$ cat config.mk
export PLATFORM = asap7
export DESIGN_NAME = a51_keystream_core_flat
export DESIGN_NICKNAME = d
export VERILOG_FILES = /design/src/rtl/a51_keystream_core_if.sv /design/src/rtl/a51_keystream_core.sv /design/src/flat_wrapper.sv
export SDC_FILE = /design/constraint.sdc
export NUM_CORES = 1
export LEC_CHECK = 0
export ABC_AREA = 1
export BUFFER_PORTS_ARGS = -buffer_cell BUFx3_ASAP7_75t_R
export CAP_MARGIN = 20
export CELL_PAD_IN_SITES_DETAIL_PLACEMENT = 1
export CELL_PAD_IN_SITES_GLOBAL_PLACEMENT = 1
export CORE_ASPECT_RATIO = 0.6
export CORE_UTILIZATION = 46
export CORNER = BC
export DETAILED_ROUTE_END_ITERATION = 8
export PLACE_DENSITY_LB_ADDON = 0.15
export SYNTH_ARGS = -nofsm -noshare
export SYNTH_HDL_FRONTEND = slang
export SYNTH_SLANG_ARGS = --single-unit
$ cat constraint.sdc
# times in ps, capacitances in fF
create_clock -name C -period 530 [get_ports C]
set_clock_uncertainty 15 [all_clocks]
set_input_delay 79.5 -clock C [delete_from_list [all_inputs] [get_ports C]]
set_output_delay 79.5 -clock C [all_outputs]
set_load 2 [all_outputs]
$ cat src/rtl/a51_keystream_core_if.sv
// Signal bundle for the A5/1 keystream core: stage strobes, serial inputs, keystream results and debug state.
// STAGE_ERR is present only when A51_STAGE_CHECK_EN is defined.
interface a51_keystream_core_if;
  // Flow control: there is no ready. The stage counter owns the strobes and the core
  // accepts one serial bit on every strobed cycle. OUT_VALID is high for one cycle
  // after each OUTPUTSTAGE sample and qualifies KS_BIT/DATA_OUT for that cycle only.
  logic        STAGEONE;
  logic        STAGETWO;
  logic        STAGETHREE;
  logic        OUTPUTSTAGE;
  logic        KEY_BIT;
  logic        FRAME_BIT;
  logic        DATA_IN;
  logic        KS_BIT;
  logic        DATA_OUT;
  logic        OUT_VALID;
  logic [2:0]  stage_dbg;
  logic [18:0] r1_dbg;
  logic [21:0] r2_dbg;
  logic [22:0] r3_dbg;
`ifdef A51_STAGE_CHECK_EN
  logic        STAGE_ERR;

  modport master (
    output STAGEONE, STAGETWO, STAGETHREE, OUTPUTSTAGE, KEY_BIT, FRAME_BIT, DATA_IN,
    input  KS_BIT, DATA_OUT, OUT_VALID, stage_dbg, r1_dbg, r2_dbg, r3_dbg, STAGE_ERR
  );
  modport slave (
    input  STAGEONE, STAGETWO, STAGETHREE, OUTPUTSTAGE, KEY_BIT, FRAME_BIT, DATA_IN,
    output KS_BIT, DATA_OUT, OUT_VALID, stage_dbg, r1_dbg, r2_dbg, r3_dbg, STAGE_ERR
  );
`else
  modport master (
    output STAGEONE, STAGETWO, STAGETHREE, OUTPUTSTAGE, KEY_BIT, FRAME_BIT, DATA_IN,
    input  KS_BIT, DATA_OUT, OUT_VALID, stage_dbg, r1_dbg, r2_dbg, r3_dbg
  );
  modport slave (
    input  STAGEONE, STAGETWO, STAGETHREE, OUTPUTSTAGE, KEY_BIT, FRAME_BIT, DATA_IN,
    output KS_BIT, DATA_OUT, OUT_VALID, stage_dbg, r1_dbg, r2_dbg, r3_dbg
  );
`endif
endinterface

$ cat src/rtl/a51_keystream_core.sv
// A5/1 keystream core: three LFSRs keyed, framed and warmed under the stage counter's strobes.
// Optional stage-sequence checker (STAGE_ERR) enabled by defining A51_STAGE_CHECK_EN.
module a51_keystream_core #(
  parameter int KEY_LEN    = 64,
  parameter int FRAME_LEN  = 22,
  parameter int WARMUP_LEN = 100
) (
  input logic                 C,
  input logic                 CLR,
  a51_keystream_core_if.slave bus
);

  localparam logic [2:0] ST_NONE  = 3'd0;
  localparam logic [2:0] ST_KEY   = 3'd1;
  localparam logic [2:0] ST_FRAME = 3'd2;
  localparam logic [2:0] ST_WARM  = 3'd3;
  localparam logic [2:0] ST_OUT   = 3'd4;

  // The stage lengths are fixed by the A5/1 algorithm and the upstream counter.
  if (KEY_LEN != 64 || FRAME_LEN != 22 || WARMUP_LEN != 100) begin : g_param_guard
    $error("a51_keystream_core: stage lengths are fixed at 64/22/100");
  end

  logic [18:0] r1, r1_n;
  logic [21:0] r2, r2_n;
  logic [22:0] r3, r3_n;
  logic [2:0]  cur_stage, prev_stage;
  logic [3:0]  strobes;
  logic        maj, z, key_first;
  logic        ks_q, dout_q, valid_q;

  function automatic logic [18:0] r1_step(input logic [18:0] r, input logic b);
    return {r[17:0], r[13] ^ r[16] ^ r[17] ^ r[18] ^ b};
  endfunction

  function automatic logic [21:0] r2_step(input logic [21:0] r, input logic b);
    return {r[20:0], r[20] ^ r[21] ^ b};
  endfunction

  function automatic logic [22:0] r3_step(input logic [22:0] r, input logic b);
    return {r[21:0], r[7] ^ r[20] ^ r[21] ^ r[22] ^ b};
  endfunction

  assign strobes = {bus.OUTPUTSTAGE, bus.STAGETHREE, bus.STAGETWO, bus.STAGEONE};

  // Anything other than exactly one strobe decodes to NONE and holds the datapath.
  always_comb begin
    cur_stage = ST_NONE;
    case (strobes)
      4'b0001: cur_stage = ST_KEY;
      4'b0010: cur_stage = ST_FRAME;
      4'b0100: cur_stage = ST_WARM;
      4'b1000: cur_stage = ST_OUT;
      default: cur_stage = ST_NONE;
    endcase
  end

  assign maj       = (r1[8] & r2[10]) | (r1[8] & r3[10]) | (r2[10] & r3[10]);
  assign key_first = (prev_stage != ST_KEY);

  always_comb begin
    r1_n = r1;
    r2_n = r2;
    r3_n = r3;
    case (cur_stage)
      ST_KEY: begin
        // Entering a key load starts from all-zero registers, also after counter wrap.
        r1_n = r1_step(key_first ? 19'd0 : r1, bus.KEY_BIT);
        r2_n = r2_step(key_first ? 22'd0 : r2, bus.KEY_BIT);
        r3_n = r3_step(key_first ? 23'd0 : r3, bus.KEY_BIT);
      end
      ST_FRAME: begin
        r1_n = r1_step(r1, bus.FRAME_BIT);
        r2_n = r2_step(r2, bus.FRAME_BIT);
        r3_n = r3_step(r3, bus.FRAME_BIT);
      end
      ST_WARM, ST_OUT: begin
        if (r1[8] == maj)  r1_n = r1_step(r1, 1'b0);
        if (r2[10] == maj) r2_n = r2_step(r2, 1'b0);
        if (r3[10] == maj) r3_n = r3_step(r3, 1'b0);
      end
      default: ;
    endcase
  end

  assign z = r1_n[18] ^ r2_n[21] ^ r3_n[22];

  always_ff @(posedge C) begin
    if (CLR) begin
      r1         <= '0;
      r2         <= '0;
      r3         <= '0;
      prev_stage <= ST_NONE;
      ks_q       <= 1'b0;
      dout_q     <= 1'b0;
      valid_q    <= 1'b0;
    end else begin
      r1         <= r1_n;
      r2         <= r2_n;
      r3         <= r3_n;
      prev_stage <= cur_stage;
      if (cur_stage == ST_OUT) begin
        ks_q    <= z;
        dout_q  <= bus.DATA_IN ^ z;
        valid_q <= 1'b1;
      end else begin
        valid_q <= 1'b0;
      end
    end
  end

  assign bus.KS_BIT    = ks_q;
  assign bus.DATA_OUT  = dout_q;
  assign bus.OUT_VALID = valid_q;
  assign bus.stage_dbg = prev_stage;
  assign bus.r1_dbg    = r1;
  assign bus.r2_dbg    = r2;
  assign bus.r3_dbg    = r3;

`ifdef A51_STAGE_CHECK_EN
  localparam logic [7:0] KEY_RUN   = 8'(KEY_LEN);
  localparam logic [7:0] FRAME_RUN = 8'(FRAME_LEN);
  localparam logic [7:0] WARM_RUN  = 8'(WARMUP_LEN);

  logic [7:0] run_len;
  logic       stage_err;
  logic       multi_strobe;
  logic       legal_move;

  assign multi_strobe = ($countones(strobes) > 1);
  assign legal_move   = (prev_stage == ST_KEY   && cur_stage == ST_FRAME) ||
                        (prev_stage == ST_FRAME && cur_stage == ST_WARM)  ||
                        (prev_stage == ST_WARM  && cur_stage == ST_OUT)   ||
                        (prev_stage == ST_OUT   && cur_stage == ST_KEY);

  // run_len holds the length of the run that prev_stage belongs to; it is judged when that run ends.
  always_ff @(posedge C) begin
    if (CLR) begin
      run_len   <= 8'd0;
      stage_err <= 1'b0;
    end else begin
      if (cur_stage == prev_stage) begin
        if (run_len != 8'hFF) run_len <= run_len + 8'd1;
      end else begin
        run_len <= 8'd1;
      end
      if (multi_strobe) stage_err <= 1'b1;
      if (cur_stage != prev_stage && prev_stage != ST_NONE) begin
        if (prev_stage == ST_KEY && run_len != KEY_RUN && run_len != KEY_RUN + 8'd1)
          stage_err <= 1'b1;
        if (prev_stage == ST_FRAME && run_len != FRAME_RUN) stage_err <= 1'b1;
        if (prev_stage == ST_WARM && run_len != WARM_RUN)   stage_err <= 1'b1;
        if (cur_stage != ST_NONE && !legal_move)           stage_err <= 1'b1;
      end
    end
  end

  assign bus.STAGE_ERR = stage_err;
`endif

endmodule
$ cat src/flat_wrapper.sv
// flat-port wrapper written by rule: the top's interface ports become plain ports
module a51_keystream_core_flat 
#(
  parameter int KEY_LEN    = 64,
  parameter int FRAME_LEN  = 22,
  parameter int WARMUP_LEN = 100
)
  (C, CLR, bus_STAGEONE, bus_STAGETWO, bus_STAGETHREE, bus_OUTPUTSTAGE, bus_KEY_BIT, bus_FRAME_BIT, bus_DATA_IN, bus_KS_BIT, bus_DATA_OUT, bus_OUT_VALID, bus_stage_dbg, bus_r1_dbg, bus_r2_dbg, bus_r3_dbg);
  a51_keystream_core_if bus_i ();
  input logic C;
  input logic CLR;
  input wire logic [$bits(bus_i.STAGEONE)-1:0] bus_STAGEONE;
  input wire logic [$bits(bus_i.STAGETWO)-1:0] bus_STAGETWO;
  input wire logic [$bits(bus_i.STAGETHREE)-1:0] bus_STAGETHREE;
  input wire logic [$bits(bus_i.OUTPUTSTAGE)-1:0] bus_OUTPUTSTAGE;
  input wire logic [$bits(bus_i.KEY_BIT)-1:0] bus_KEY_BIT;
  input wire logic [$bits(bus_i.FRAME_BIT)-1:0] bus_FRAME_BIT;
  input wire logic [$bits(bus_i.DATA_IN)-1:0] bus_DATA_IN;
  output wire logic [$bits(bus_i.KS_BIT)-1:0] bus_KS_BIT;
  output wire logic [$bits(bus_i.DATA_OUT)-1:0] bus_DATA_OUT;
  output wire logic [$bits(bus_i.OUT_VALID)-1:0] bus_OUT_VALID;
  output wire logic [$bits(bus_i.stage_dbg)-1:0] bus_stage_dbg;
  output wire logic [$bits(bus_i.r1_dbg)-1:0] bus_r1_dbg;
  output wire logic [$bits(bus_i.r2_dbg)-1:0] bus_r2_dbg;
  output wire logic [$bits(bus_i.r3_dbg)-1:0] bus_r3_dbg;
  assign bus_i.STAGEONE = bus_STAGEONE;
  assign bus_i.STAGETWO = bus_STAGETWO;
  assign bus_i.STAGETHREE = bus_STAGETHREE;
  assign bus_i.OUTPUTSTAGE = bus_OUTPUTSTAGE;
  assign bus_i.KEY_BIT = bus_KEY_BIT;
  assign bus_i.FRAME_BIT = bus_FRAME_BIT;
  assign bus_i.DATA_IN = bus_DATA_IN;
  assign bus_KS_BIT = bus_i.KS_BIT;
  assign bus_DATA_OUT = bus_i.DATA_OUT;
  assign bus_OUT_VALID = bus_i.OUT_VALID;
  assign bus_stage_dbg = bus_i.stage_dbg;
  assign bus_r1_dbg = bus_i.r1_dbg;
  assign bus_r2_dbg = bus_i.r2_dbg;
  assign bus_r3_dbg = bus_i.r3_dbg;
  a51_keystream_core #(.KEY_LEN(KEY_LEN), .FRAME_LEN(FRAME_LEN), .WARMUP_LEN(WARMUP_LEN)) u_core (.C(C), .CLR(CLR), .bus(bus_i));
endmodule
### Word level (Yosys, flattened, before mapping)

Cells that the tools add are included.

* word-level logic and storage cells: 69
* memory bits (read-only): 0
* bits in latches: 0
* RAM bits: 0
* bits in registers: 70
* memories kept: 0
* output and inout port bits: 70
* bits of input ports: 9

* equal/unequal tests: 15
* muxes and demuxes: 11
* shift operators: 0
* order comparisons: 0
* bitwise operators: 28
* reduce and logical (&&, ||, !) cells: 5
* div/mod/pow operators: 0
* multiply operators: 0
* add/subtract/negate cells: 0

Operators with widths (number)
* $pmux W23 S3: 1
* $pmux W22 S3: 1
* $pmux W19 S3: 1
* $mux W23: 2
* $mux W22: 2
* $mux W19: 2
* $xor A1 B1 Y1: 23
* $pmux W3 S4: 1
* $eq A3 B2 Y1 const B: 2
* $ne A2 B1 Y1 const B: 3
* $reduce_and A2 Y1: 3
* $eq A4 B1 Y1 const B: 1
* $eq A4 B2 Y1 const B: 1
* $eq A4 B3 Y1 const B: 1
* $eq A4 B4 Y1 const B: 1
* $and A1 B1 Y1: 3
* $eq A1 B1 Y1: 3
* $eq A3 B1 Y1 const B: 1
* $eq A3 B3 Y1 const B: 1
* $ne A3 B1 Y1 const B: 1
* $reduce_bool A3 Y1: 1
* $or A1 B1 Y1: 2
* $reduce_or A2 Y1: 1
* $mux W1: 1

### Longest topological paths before layout

Gate-level depths: netlist of the first run.

* word-level depth: 10
* gate-level depth with buffers: 11
* depth with buffers taken out: 11

### Worst setup path after synthesis of the first run

OpenSTA, ideal clock, no wires.

* path kind: input to register
* start: input bus_OUTPUTSTAGE
* end: register u_core.dout_q (netlist: u_core.bus.DATA_OUT)
* data arrival time: 229.0 ps
* slack: 270.6 ps
* path buffers: 0
* stages: 11
* library setup time: 15.4 ps
* required time: 499.6 ps
* cells stage by stage: NOR2x2 -> INVx3 -> NOR2x2 -> INVx3 -> OAI21x1 -> OAI21x1 -> NAND2x1 -> XOR2x2 -> XOR2x1 -> AOI21x1 -> AOI21x1

* word-level cells in the longest chain between the ends: 8
* elaborated cells on any way between the ends: 16
* classes of those cells: eq/ne: 8; mux: 4; bitwise: 3; reduce/logical: 1

Ends and longest elaborated chain
* from (decl): RTL line flat_wrapper.sv:15 `input wire logic [$bits(bus_i.OUTPUTSTAGE)-1:0] bus_OUTPUTSTAGE;`
* $eq A4 B4 Y1 (tied with other cells): RTL line a51_keystream_core.sv:49 `case (strobes)`
* $pmux W3 S4 (*): RTL line a51_keystream_core.sv:49
* $eq A3 B2 Y1 or $eq A3 B3 Y1 (tied branches): RTL line a51_keystream_core.sv:65, a51_keystream_core.sv:102
* $reduce_or A2 Y1: RTL line a51_keystream_core.sv:65 `case (cur_stage)`
* $pmux W19 S3 or $pmux W22 S3 (tied branches): RTL line a51_keystream_core.sv:65
* $xor A1 B1 Y1 (2 in series): RTL line a51_keystream_core.sv:86 `assign z = r1_n[18] ^ r2_n[21] ^ r3_n[22];`
* $xor A1 B1 Y1: RTL line a51_keystream_core.sv:104 `dout_q <= bus.DATA_IN ^ z;`
* to (signal assigned): RTL line a51_keystream_core.sv:104
* to (decl): RTL line a51_keystream_core.sv:30 `logic ks_q, dout_q, valid_q;`

Mark *: on every way between the ends. The rest lies on a longest branch, timed or not.
A chain may end at the register's enable or synchronous reset.

### Final worst setup path of the first run

* start: register u_core.r2[10] (netlist: u_core.bus.r2_dbg[10])
* end: register u_core.dout_q (netlist: u_core.bus.DATA_OUT)

* word-level cells in the longest chain between the ends: 9
* elaborated cells on any way between the ends: 16
* classes of those cells: eq/ne: 3; mux: 6; bitwise: 7

Ends and longest elaborated chain
* from (decl): RTL line a51_keystream_core.sv:25 `logic [21:0] r2, r2_n;`
* from (signal assigned): RTL line a51_keystream_core.sv:99 `r2 <= r2_n;`
* $and A1 B1 Y1: RTL line a51_keystream_core.sv:58 `assign maj = (r1[8] & r2[10]) | (r1[8] & r3[10]) | (r2[10] & r3[10]);`
* $or A1 B1 Y1 (2 in series): RTL line a51_keystream_core.sv:58
* $eq A1 B1 Y1, on equally long branches: RTL line a51_keystream_core.sv:78, a51_keystream_core.sv:79
* $mux W19 or $mux W22 (tied branches): RTL line a51_keystream_core.sv:78, a51_keystream_core.sv:79
* $pmux W19 S3 or $pmux W22 S3 (tied branches): RTL line a51_keystream_core.sv:65
* $xor A1 B1 Y1: RTL line a51_keystream_core.sv:86
* $xor A1 B1 Y1 (*): RTL line a51_keystream_core.sv:86
* $xor A1 B1 Y1 (*): RTL line a51_keystream_core.sv:104

Mark *: on every way between the ends. The rest lies on a longest branch, timed or not. The select of a mux whose other input is x is not followed.

==> results of run 1 <==
[metal layers]
metal  track usage (%)  up-vias  part of all wire (%)
M1                   -     1378                     -
M3                13.5      154                    41
M6                   0        0                     0
M2                19.5     1811                    46
M7                   0        -                     0
M4                3.88       53                   9.9
M5                2.43        0                   3.7
[how the worst max path moves through the flow]
stage | start | depth (start not counted) | end
finish | u_core.bus.r2_dbg[10] | 10 | u_core.bus.DATA_OUT
floorplan | bus_OUTPUTSTAGE | 11 | u_core.bus.DATA_OUT
CTS | bus_STAGETHREE | 11 | u_core.bus.DATA_OUT
global route | u_core.bus.r2_dbg[10] | 10 | u_core.bus.DATA_OUT
global placement | bus_STAGETHREE | 11 | u_core.bus.DATA_OUT
detailed placement | bus_STAGETHREE | 11 | u_core.bus.DATA_OUT
[layout make-up]
class	count	area share [%]
Clock buffer	12	2.12
Clock inverter	3	0.430
Inverter	91	7.15
Multi-Input combinational cell	213	40.5
Sequential cell	69	34.9
Tap cell	58	2.93
Timing Repair Buffer	79	12.0
[worst max-delay path, delay by kind of cell (launching register included)]
kind,cells,cell delay (ps)
xor gates and xnor gates,2,51
AOI/OAI and AO/OA,4,80
and+or+nand+nor,3,41
buffers and inverters,1,11
DFF,1,60
[placed cells by master (no fill, tap or decap)]
master	count
INVx1	84
BUFx3	79
DFFHQNx1	69
AND2x2	63
AO22x1	57
NOR2x1	19
AOI21x1	14
NAND2x1	10
OAI21x1	9
BUFx4	9
OA21x2	8
XOR2x2	8
AO21x1	6
INVx3	5
AND3x1	5
INVx2	4
NOR2x2	3
XNOR2x2	2
AO221x1	2
BUFx4f	2
NAND2x2	1
NAND3x1	1
OR2x2	1
XOR2x1	1
AOI211x1	1
OR4x2	1
AOI221x1	1
INVx5	1
BUFx2	1
[flip-flops by register name, summed over array words and instances (netlist names)]
name / cells
u_core.bus.r2_dbg: 22
u_core.bus.r3_dbg: 23
u_core.bus.r1_dbg: 19
u_core.bus.DATA_OUT: 1
u_core.bus.stage_dbg: 3
u_core.bus.KS_BIT: 1
[cells by family after synthesis]
group | share of synthesized area (%)
AO/OA/AOI/OAI | 24.7
XOR/XNOR | 3.61
buffers and inverters | 11.6
flip-flops | 40.9
AND/OR/NAND/NOR | 19.2
[where the power goes]
part	switching, mW	leakage, nW	internal (mW)
logic	0.0184	25.8	0.00786
registers	0.000590	11.4	0.197
clock network	0.0712	1.08	0.0554
==> flow_summary_export.csv, run 1 <==
group,metric,value,unit
timing,final_critical_path_setup_slack,260,ps
placed_design,dp_slack,207,ps
layout,stdcell_count,525,
global_route,grt.total_usage,7.97,%
setup_path,worst-endpoint-required,553,ps
cts,cts_hold_buffers,0,
routing,total_detailed_routing_wirelength,945,um
timing,tcrit_tclk_final,51.0,%
run_status,run_status,"finished, final reports clean",
cts,cts.repair.resized,0,
setup_path,critPathCaptureType,"register",
synthesis,yosysWarnings,1,
cts,worst_setup_hold_path_clk_slew,17,ps
synthesis,post-synth-top-count-cell,"INVx1",
worst_hold_path,hold-path-cell-count,1,
worst_hold_path,worst_hold_path.endpoint,"u_core.bus.r1_dbg[0]",
floorplan,die_width,15.4,um
timing,setup_total_negative_slack,0,ps
timing,max_clock_freq,3700,MHz
timing,final-max-slew-violation-count,0,
worst_hold_path,timing.hold.worst.class,"reg -> reg",
routing,post_drt_wl_per_cell,1.80,um
setup_path,arrival,293,ps
placed_design,postPlaceCellArea,56.2,um2
routing,vias_per_cell,6.47,
global_route,grt_start_max_net_pins,44,
synthesis,synth_top_area_share,40.9,%
cts,root_buffer_cell,"BUFx4",
synthesis,postSynth.topFlopCell,"DFFHQNx1",
routing,routedLengthm2,432,um
layout,design.final.nets,472,
synthesis,post_synth_num_cell_types,26,
layout,share_of_final_layout_standard_cells_stronger_than_drive_strength_1,40.3,%
setup_path,reg2reg_setup_slack,260,ps
synthesis,syn-instance-count,394,
layout,design_area,57.7,um2
routing,m3_wirelength,383,um
placed_design,place.port_buffers,78,
cts,clock_tree.buffer_depth,2,
floorplan,die_h,10.0,um
routing,m4_routed_length,94,um
placed_design,place.gp.congestion,0.546,
worst_hold_path,worstHoldStart,"u_core.bus.r1_dbg[0]",
timing,finalHoldViolCount,0,
synthesis,ys_seq_area_share,40.9,%
layout,antenna_cells,0,
synthesis,synthesis.area,49.2,um2
power,power,0.350,mW
setup_path,critPathLaunchType,"register",
setup_path,worst-path-max-fanout,20,
routing,detailroute.via_count,3396,
routing,drt_pre_antenna_iters,3,
cts,tritoncts_num_sinks,69,
floorplan,design.core.area,104,um2
floorplan,io_pins,79,
synthesis,synth.ff_latch_count,69,
flow_run,max_cap_viol_count,0,
setup_path,r2r-start,"u_core.bus.r2_dbg[10]",
layout,seq_area,20.1,um2
global_route,grt_pass1_wl,1.55,mm
floorplan,floorplan_die_area,154,um2
setup_path,regToRegEndpoint,"u_core.bus.DATA_OUT",
timing,relSlewSlack,65.4,%
global_route,overflow,0,
timing,grt_setup_unrepaired,"false",
timing,tightest_slew,111,ps
routing,remaining_drc_errors,0,
layout,multiInputGateArea,23.4,um2
power,ir_drop,1720,uV
routing,ant_nets,0,
placed_design,dpl.hpwl,736,um
layout,layout-area-overhead-vs-synth,17.2,%
setup_path,critical-path-slowest-cell,"DFFHQNx1",
timing,hold_ws,27.7,ps
synthesis,synth_largest_area_cell,"DFFHQNx1",
power,static-leakage-power,38.2,nW
cts,cts.repair_timing.setup_buffer_count,0,
setup_path,worst_path_largest_cell_delay,60,ps
synthesis,post_synth.cell_area_avg,0.125,um2
setup_path,setup.worst_path.class,"reg -> reg",
power,pwr_density_cell,6070,nW/um2
setup_path,worstRegToRegCells,10,
synthesis,synth_top_cells_by_area,"DFFHQNx1 41%, AO22x1 15%, AND2x2 11%",
floorplan,floorplan.rows,29,
timing,setup_viol,0,
setup_path,path_common_cell,"AOI21x1",
routing,drtIter0Drc,69,
layout,fillers,738,
cts,clock_tree.htree_level_count,3,
cts,tritoncts,"done",
setup_path,path_cells,"AOI21x1 -> INVx1 -> NAND2x1 -> AOI21x1 -> NAND2x1 -> NAND2x1 -> XOR2x2 -> XOR2x1 -> AOI21x1 -> AOI21x1",
floorplan,floorplan.initialDensity,47.3,%
global_route,grt_pass1_vias,3290,
synthesis,synthesis.nets,403,
cts,clk-insertion-delay-late,46,ps
placed_design,place.detailed.instances,510,
layout,final_core_utilization,55.5,%
synthesis,postSynth.asyncResetShare,0,%
cts,cts_inserted_buffers,9,
timing,timing.final.crit_period,270,ps
synthesis,synth_commonest_cells,"84 x INVx1, 69 x DFFHQNx1, 63 x AND2x2, 57 x AO22x1, 19 x NOR2x1",
(Power assumes the default switching activity.)
==> inputs of run 2 (changes only) <==
--- a/config.mk
+++ b/config.mk
@@ -11,7 +11,7 @@
 export CELL_PAD_IN_SITES_DETAIL_PLACEMENT = 1
 export CELL_PAD_IN_SITES_GLOBAL_PLACEMENT = 1
 export CORE_ASPECT_RATIO = 0.6
-export CORE_UTILIZATION = 46
+export CORE_UTILIZATION = 43
 export CORNER = BC
 export DETAILED_ROUTE_END_ITERATION = 8
 export PLACE_DENSITY_LB_ADDON = 0.15
==> constraint.sdc (replaced) <==
# times in ps, capacitances in fF
create_clock -name C -period 257 [get_ports C]
set_clock_uncertainty 15 [all_clocks]
set_input_delay 38.55 -clock C [delete_from_list [all_inputs] [get_ports C]]
set_output_delay 38.55 -clock C [all_outputs]
set_load 2 [all_outputs]
==> run 2 against run 1 <==
Net effect:
- hold slack worse by 25 ps
- clock-buffer cell count unchanged
- setup slack worse by 240 ps
- sequential power up 110%
- critical path type unchanged
- largest cell class unchanged
==> flow_summary_export.csv, run 2 (same netlist as run 1, synthesis figures left out) <==
group,metric,value,unit
layout,layout-area-overhead-vs-synth,20.0,%
placed_design,place.detailed.instances,518,
routing,routed.top_layer,"M5",
layout,share_of_final_layout_standard_cells_stronger_than_drive_strength_1,41.8,%
cts,root_buffer_cell,"BUFx4",
timing,setup_total_negative_slack,0,ps
global_route,grt_pass1_wl,1.57,mm
cts,cts.repair.resized,0,
timing,tcrit_tclk_final,92.4,%
routing,remaining_drc_errors,0,
floorplan,floorplan.initialDensity,44.1,%
flow_run,max_cap_viol_count,0,
setup_path,arrival,262,ps
power,pwr_density_cell,13300,nW/um2
setup_path,critPathCaptureType,"register",
setup_path,worst-endpoint-required,281,ps
cts,cts.repair_timing.setup_buffer_count,0,
layout,stdcell_count,539,
cts,clock_tree.htree_level_count,3,
power,static-leakage-power,39.5,nW
layout,max_ffs_per_register,23,
timing,finalHoldViolCount,0,
layout,fillers,818,
cts,tritoncts,"done",
cts,cts_inserted_buffers,9,
routing,m4_routed_length,89,um
timing,timing.final.crit_period,237,ps
routing,m3_wirelength,395,um
placed_design,place.port_buffers,78,
cts,worst_setup_hold_path_clk_slew,19,ps
setup_path,worst-path-max-fanout,6,
cts,clock_tree.buffer_depth,2,
placed_design,place.gp.congestion,0.542,
layout,design.final.nets,483,
global_route,grt_start_max_net_pins,35,
timing,setup_viol,0,
floorplan,io_pins,79,
cts,clk-insertion-delay-late,47,ps
routing,total_detailed_routing_wirelength,965,um
setup_path,critPathLaunchType,"register",
placed_design,dpl.hpwl,736,um
routing,routedLengthm2,443,um
timing,tightest_slew,80.5,ps
timing,max_clock_freq,4210,MHz
timing,relSlewSlack,74.8,%
floorplan,floorplan.rows,30,
cts,tritoncts_num_sinks,69,
power,ir_drop,3590,uV
routing,ant_nets,0,
routing,vias_per_cell,6.32,
layout,layout_common_cells,"85 x BUFx3, 84 x INVx1, 69 x DFFHQNx1",
floorplan,design.core.area,112,um2
layout,antenna_cells,0,
worst_hold_path,timing.hold.worst.class,"in -> reg",
setup_path,setup.worst_path.class,"reg -> reg",
timing,grt_setup_unrepaired,"false",
run_status,run_status,"finished, final reports clean",
routing,detailroute.via_count,3406,
global_route,grt_pass1_vias,3281,
floorplan,die_width,15.8,um
floorplan,floorplan_die_area,163,um2
timing,final-max-slew-violation-count,0,
routing,drtIter0Drc,76,
global_route,overflow,0,
routing,post_drt_wl_per_cell,1.79,um
global_route,grt.total_usage,7.52,%
layout,most_common_cell_after_layout_fill_and_taps_aside,"BUFx3",
routing,drt_pre_antenna_iters,4,
floorplan,die_h,10.3,um
[run 2: cell types whose count changed in the layout (fill, tap and decap cells not counted)]
cell	change
BUFx24	+1
BUFx4f	-1
INVx6	+1
BUFx3	+6
INVx3	+1
BUFx2	+5
INVx5	-1
[run 2: final timing paths]
kind,slack (ps),to,from,cells past startpoint
worst max register to register,20,u_core.bus.DATA_OUT,u_core.bus.r3_dbg[10],10
worst min-delay path,3,u_core.bus.DATA_OUT,bus_DATA_IN,4
worst max-delay path,20,u_core.bus.DATA_OUT,u_core.bus.r3_dbg[10],10
worst min register to register,29,u_core.bus.r1_dbg[0],u_core.bus.r1_dbg[0],1
[run 2: what timing repair did]
action                                  CTS  global route
hold endpoints to repair                  5             0
endpoints found under the setup margin    0             0
hold buffers                              5             0
[run 2: final cells by class]
type	count	area, um2	area share, %
repair buffers	90	7.80	13.2
flip-flops and latches	69	20.1	34.1
clock buffers	12	1.55	2.62
clock inverters	4	0.335	0.568
well taps	60	1.75	2.96
multi-input cells	213	23.4	39.6
inverters	91	4.13	6.99
[run 2: per-stage QoR]
stage                     power (mW)  worst slack, ps  utilization, %  instance area (um2)  hold WS (ps)
after floorplan                0.466             36.8               -                 49.2          20.0
after detailed placement       0.481             6.86            50.9                 56.8          27.6
final                          0.783             19.6            53.0                 59.1          2.61
after global routing           0.800             12.7            53.0                 59.1          1.40
after global placement         0.480             10.3            50.9                 56.8          27.9
after CTS                      0.787             21.2            53.0                 59.1         0.987
[run 2: worst max-delay path, cell delays in order (launching register included)]
cell and delay, ps:
DFFHQNx1 58, AOI21x1 19, INVx1 9, NAND2x1 15, AND2x2 21, OAI21x1 8, NAND2x1 12, XOR2x2 30
XOR2x1 21, AOI21x1 10, AOI21x1 9
[run 2: metal layers]
layer | vias to the layer above | global-route usage (%)
M4 | 50 | 3.74
M3 | 151 | 12.3
M5 | 0 | 2.32
M1 | 1401 | -
M6 | 0 | 0
M7 | - | 0
M2 | 1804 | 18.9
[run 2: power breakdown]
group | switching (mW) | internal, mW | total (mW)
Clock | 0.157 | 0.159 | 0.316
Sequential | 0.00119 | 0.406 | 0.407
Combinational | 0.0392 | 0.0203 | 0.0595
Total | 0.198 | 0.585 | 0.783
==> inputs of run 3 (changes only) <==
--- a/config.mk
+++ b/config.mk
@@ -14,6 +14,7 @@
 export CORE_UTILIZATION = 43
 export CORNER = BC
 export DETAILED_ROUTE_END_ITERATION = 8
+export MAX_ROUTING_LAYER = M5
 export PLACE_DENSITY_LB_ADDON = 0.15
 export SYNTH_ARGS = -nofsm -noshare
 export SYNTH_HDL_FRONTEND = slang
==> run 3 against run 2 <==
Net effect:
- total power is 3.2% higher
- die area unchanged
- global-route usage is 2.3 points higher
- critical path depth unchanged
- via count rose by 0.82%
- sequential power about the same
- critical path type unchanged
- largest power group unchanged
==> flow_summary_export.csv, run 3 (same netlist as run 1, synthesis figures left out) <==
group,metric,value,unit
floorplan,die_h,10.3,um
setup_path,worst_path_largest_cell_delay,58,ps
routing,total_detailed_routing_wirelength,981,um
setup_path,critPathLaunchType,"register",
layout,max_ffs_per_register,23,
layout,layout_common_cells,"85 x BUFx3, 84 x INVx1, 69 x DFFHQNx1",
timing,finalHoldViolCount,0,
timing,final-max-slew-violation-count,0,
routing,drtIter0Drc,82,
power,ir_drop,3940,uV
floorplan,floorplan_die_area,163,um2
setup_path,path_common_cell,"AOI21x1",
flow_run,max_cap_viol_count,0,
timing,grt_setup_unrepaired,"false",
timing,timing.final.crit_period,238,ps
setup_path,setup.worst_path.class,"reg -> reg",
placed_design,place.gp.congestion,0.597,
setup_path,critPathBufInv,1,
routing,remaining_drc_errors,0,
floorplan,io_pins,79,
setup_path,arrival,261,ps
timing,tightest_slew,79.6,ps
worst_hold_path,worstHoldStart,"CLR",
run_status,run_status,"finished, final reports clean",
layout,most_common_cell_after_layout_fill_and_taps_aside,"BUFx3",
routing,vias_per_cell,6.37,
global_route,grt.total_usage,9.78,%
power,pwr_density_cell,13600,nW/um2
power,power,0.807,mW
cts,worst_setup_hold_path_clk_slew,18,ps
setup_path,reg2reg_setup_slack,19,ps
timing,tcrit_tclk_final,92.8,%
cts,cts_inserted_buffers,9,
layout,antenna_cells,0,
global_route,grt_pass1_vias,3318,
setup_path,path_depth,10,
setup_path,worst-endpoint-required,280,ps
worst_hold_path,timing.hold.worst.class,"in -> reg",
floorplan,floorplan.initialDensity,44.1,%
timing,relSlewSlack,75.1,%
floorplan,die_width,15.8,um
worst_hold_path,worst_hold_path.endpoint,"u_core.bus.KS_BIT",
timing,setup_total_negative_slack,0,ps
floorplan,floorplan.rows,30,
setup_path,path_cells,"AOI21x1 -> INVx1 -> NAND2x1 -> AND2x2 -> OAI21x1 -> NAND2x1 -> XOR2x2 -> XOR2x1 -> AOI21x1 -> AOI21x1",
layout,share_of_final_layout_standard_cells_stronger_than_drive_strength_1,41.8,%
cts,cts.repair.resized,0,
global_route,grt_pass1_wl,1.58,mm
cts,clk-insertion-delay-late,47,ps
cts,clock_tree.htree_level_count,3,
routing,drt_pre_antenna_iters,4,
cts,tritoncts_num_sinks,69,
layout,layout-area-overhead-vs-synth,20.7,%
placed_design,dpl.hpwl,752,um
setup_path,critPathCaptureType,"register",
setup_path,worst-path-max-fanout,6,
layout,design.final.nets,483,
global_route,overflow,0,
routing,post_drt_wl_per_cell,1.82,um
global_route,grt_start_max_net_pins,39,
power,static-leakage-power,39.7,nW
cts,tritoncts,"done",
cts,clock_tree.buffer_depth,2,
setup_path,regToRegEndpoint,"u_core.bus.DATA_OUT",
timing,max_clock_freq,4200,MHz
placed_design,place.port_buffers,78,
worst_hold_path,hold-path-cell-count,4,
setup_path,r2r-start,"u_core.bus.r3_dbg[10]",
routing,ant_nets,0,
setup_path,critical-path-slowest-cell,"DFFHQNx1",
cts,root_buffer_cell,"BUFx4",
setup_path,crit_family,"flip-flops",
routing,detailroute.via_count,3434,
timing,setup_viol,0,
floorplan,design.core.area,112,um2
setup_path,worstRegToRegCells,10,
[run 3: tightest hold or removal path, cell delays in order]
cell and delay (ps):
BUFx2 10, BUFx3 13, AO21x1 11, AOI21x1 6
[run 3: worst max path at each step]
| stage | startpoint | endpoint | slack (ps) |
|---|---|---|---|
| 2_1_floorplan | u_core.bus.r3_dbg[10] | u_core.bus.DATA_OUT | 37 |
| 3_3_place_gp | bus_OUTPUTSTAGE | u_core.bus.DATA_OUT | 10 |
| 3_5_place_dp | bus_OUTPUTSTAGE | u_core.bus.DATA_OUT | 7 |
| 4_1_cts | u_core.bus.r3_dbg[10] | u_core.bus.DATA_OUT | 19 |
| 5_1_grt | u_core.bus.r3_dbg[10] | u_core.bus.DATA_OUT | 12 |
| 6_report | u_core.bus.r3_dbg[10] | u_core.bus.DATA_OUT | 19 |
[run 3: final cells by class]
| class | count | area [um2] |
|---|---|---|
| fill | 808 | 52.1 |
| multi-input combinational | 213 | 23.4 |
| sequential | 69 | 20.1 |
| timing repair buffer | 90 | 7.80 |
| inverter | 91 | 4.13 |
| clock buffer | 13 | 1.78 |
| tap | 60 | 1.75 |
| clock inverter | 3 | 0.467 |
[run 3: metal layers]
layer / wire (um) / share of wire [%] / vias up / track usage, %
M7: 0 / 0 / - / -
M6: 0 / 0 / 0 / -
M5: 30 / 3.1 / 0 / 2.09
M4: 69 / 7.0 / 52 / 3.22
M3: 410 / 42 / 132 / 12.5
M2: 471 / 48 / 1849 / 19.3
M1: - / - / 1401 / -
[run 3: power by group]
part,internal [mW],switching [mW]
sequential,0.406,0.00119
combinational,0.0203,0.0393
clock,0.183,0.158
[run 3: timing repair]
action,4_1_cts,5_1_grt
endpoints found under the hold margin,5,0
setup buffers,0,0
hold buffers,5,0
[run 3: per-stage QoR]
step	setup slack (ps)	hold WS [ps]	std cells	utilization (%)	cell area, um2
2_1_floorplan	36.8	20.0	394	-	49.2
3_3_place_gp	9.86	27.3	518	50.9	56.8
3_5_place_dp	6.54	27.2	518	50.9	56.8
4_1_cts	19.2	2.72	539	53.3	59.4
5_1_grt	11.7	2.85	539	53.3	59.4
6_report	18.6	3.94	539	53.3	59.4
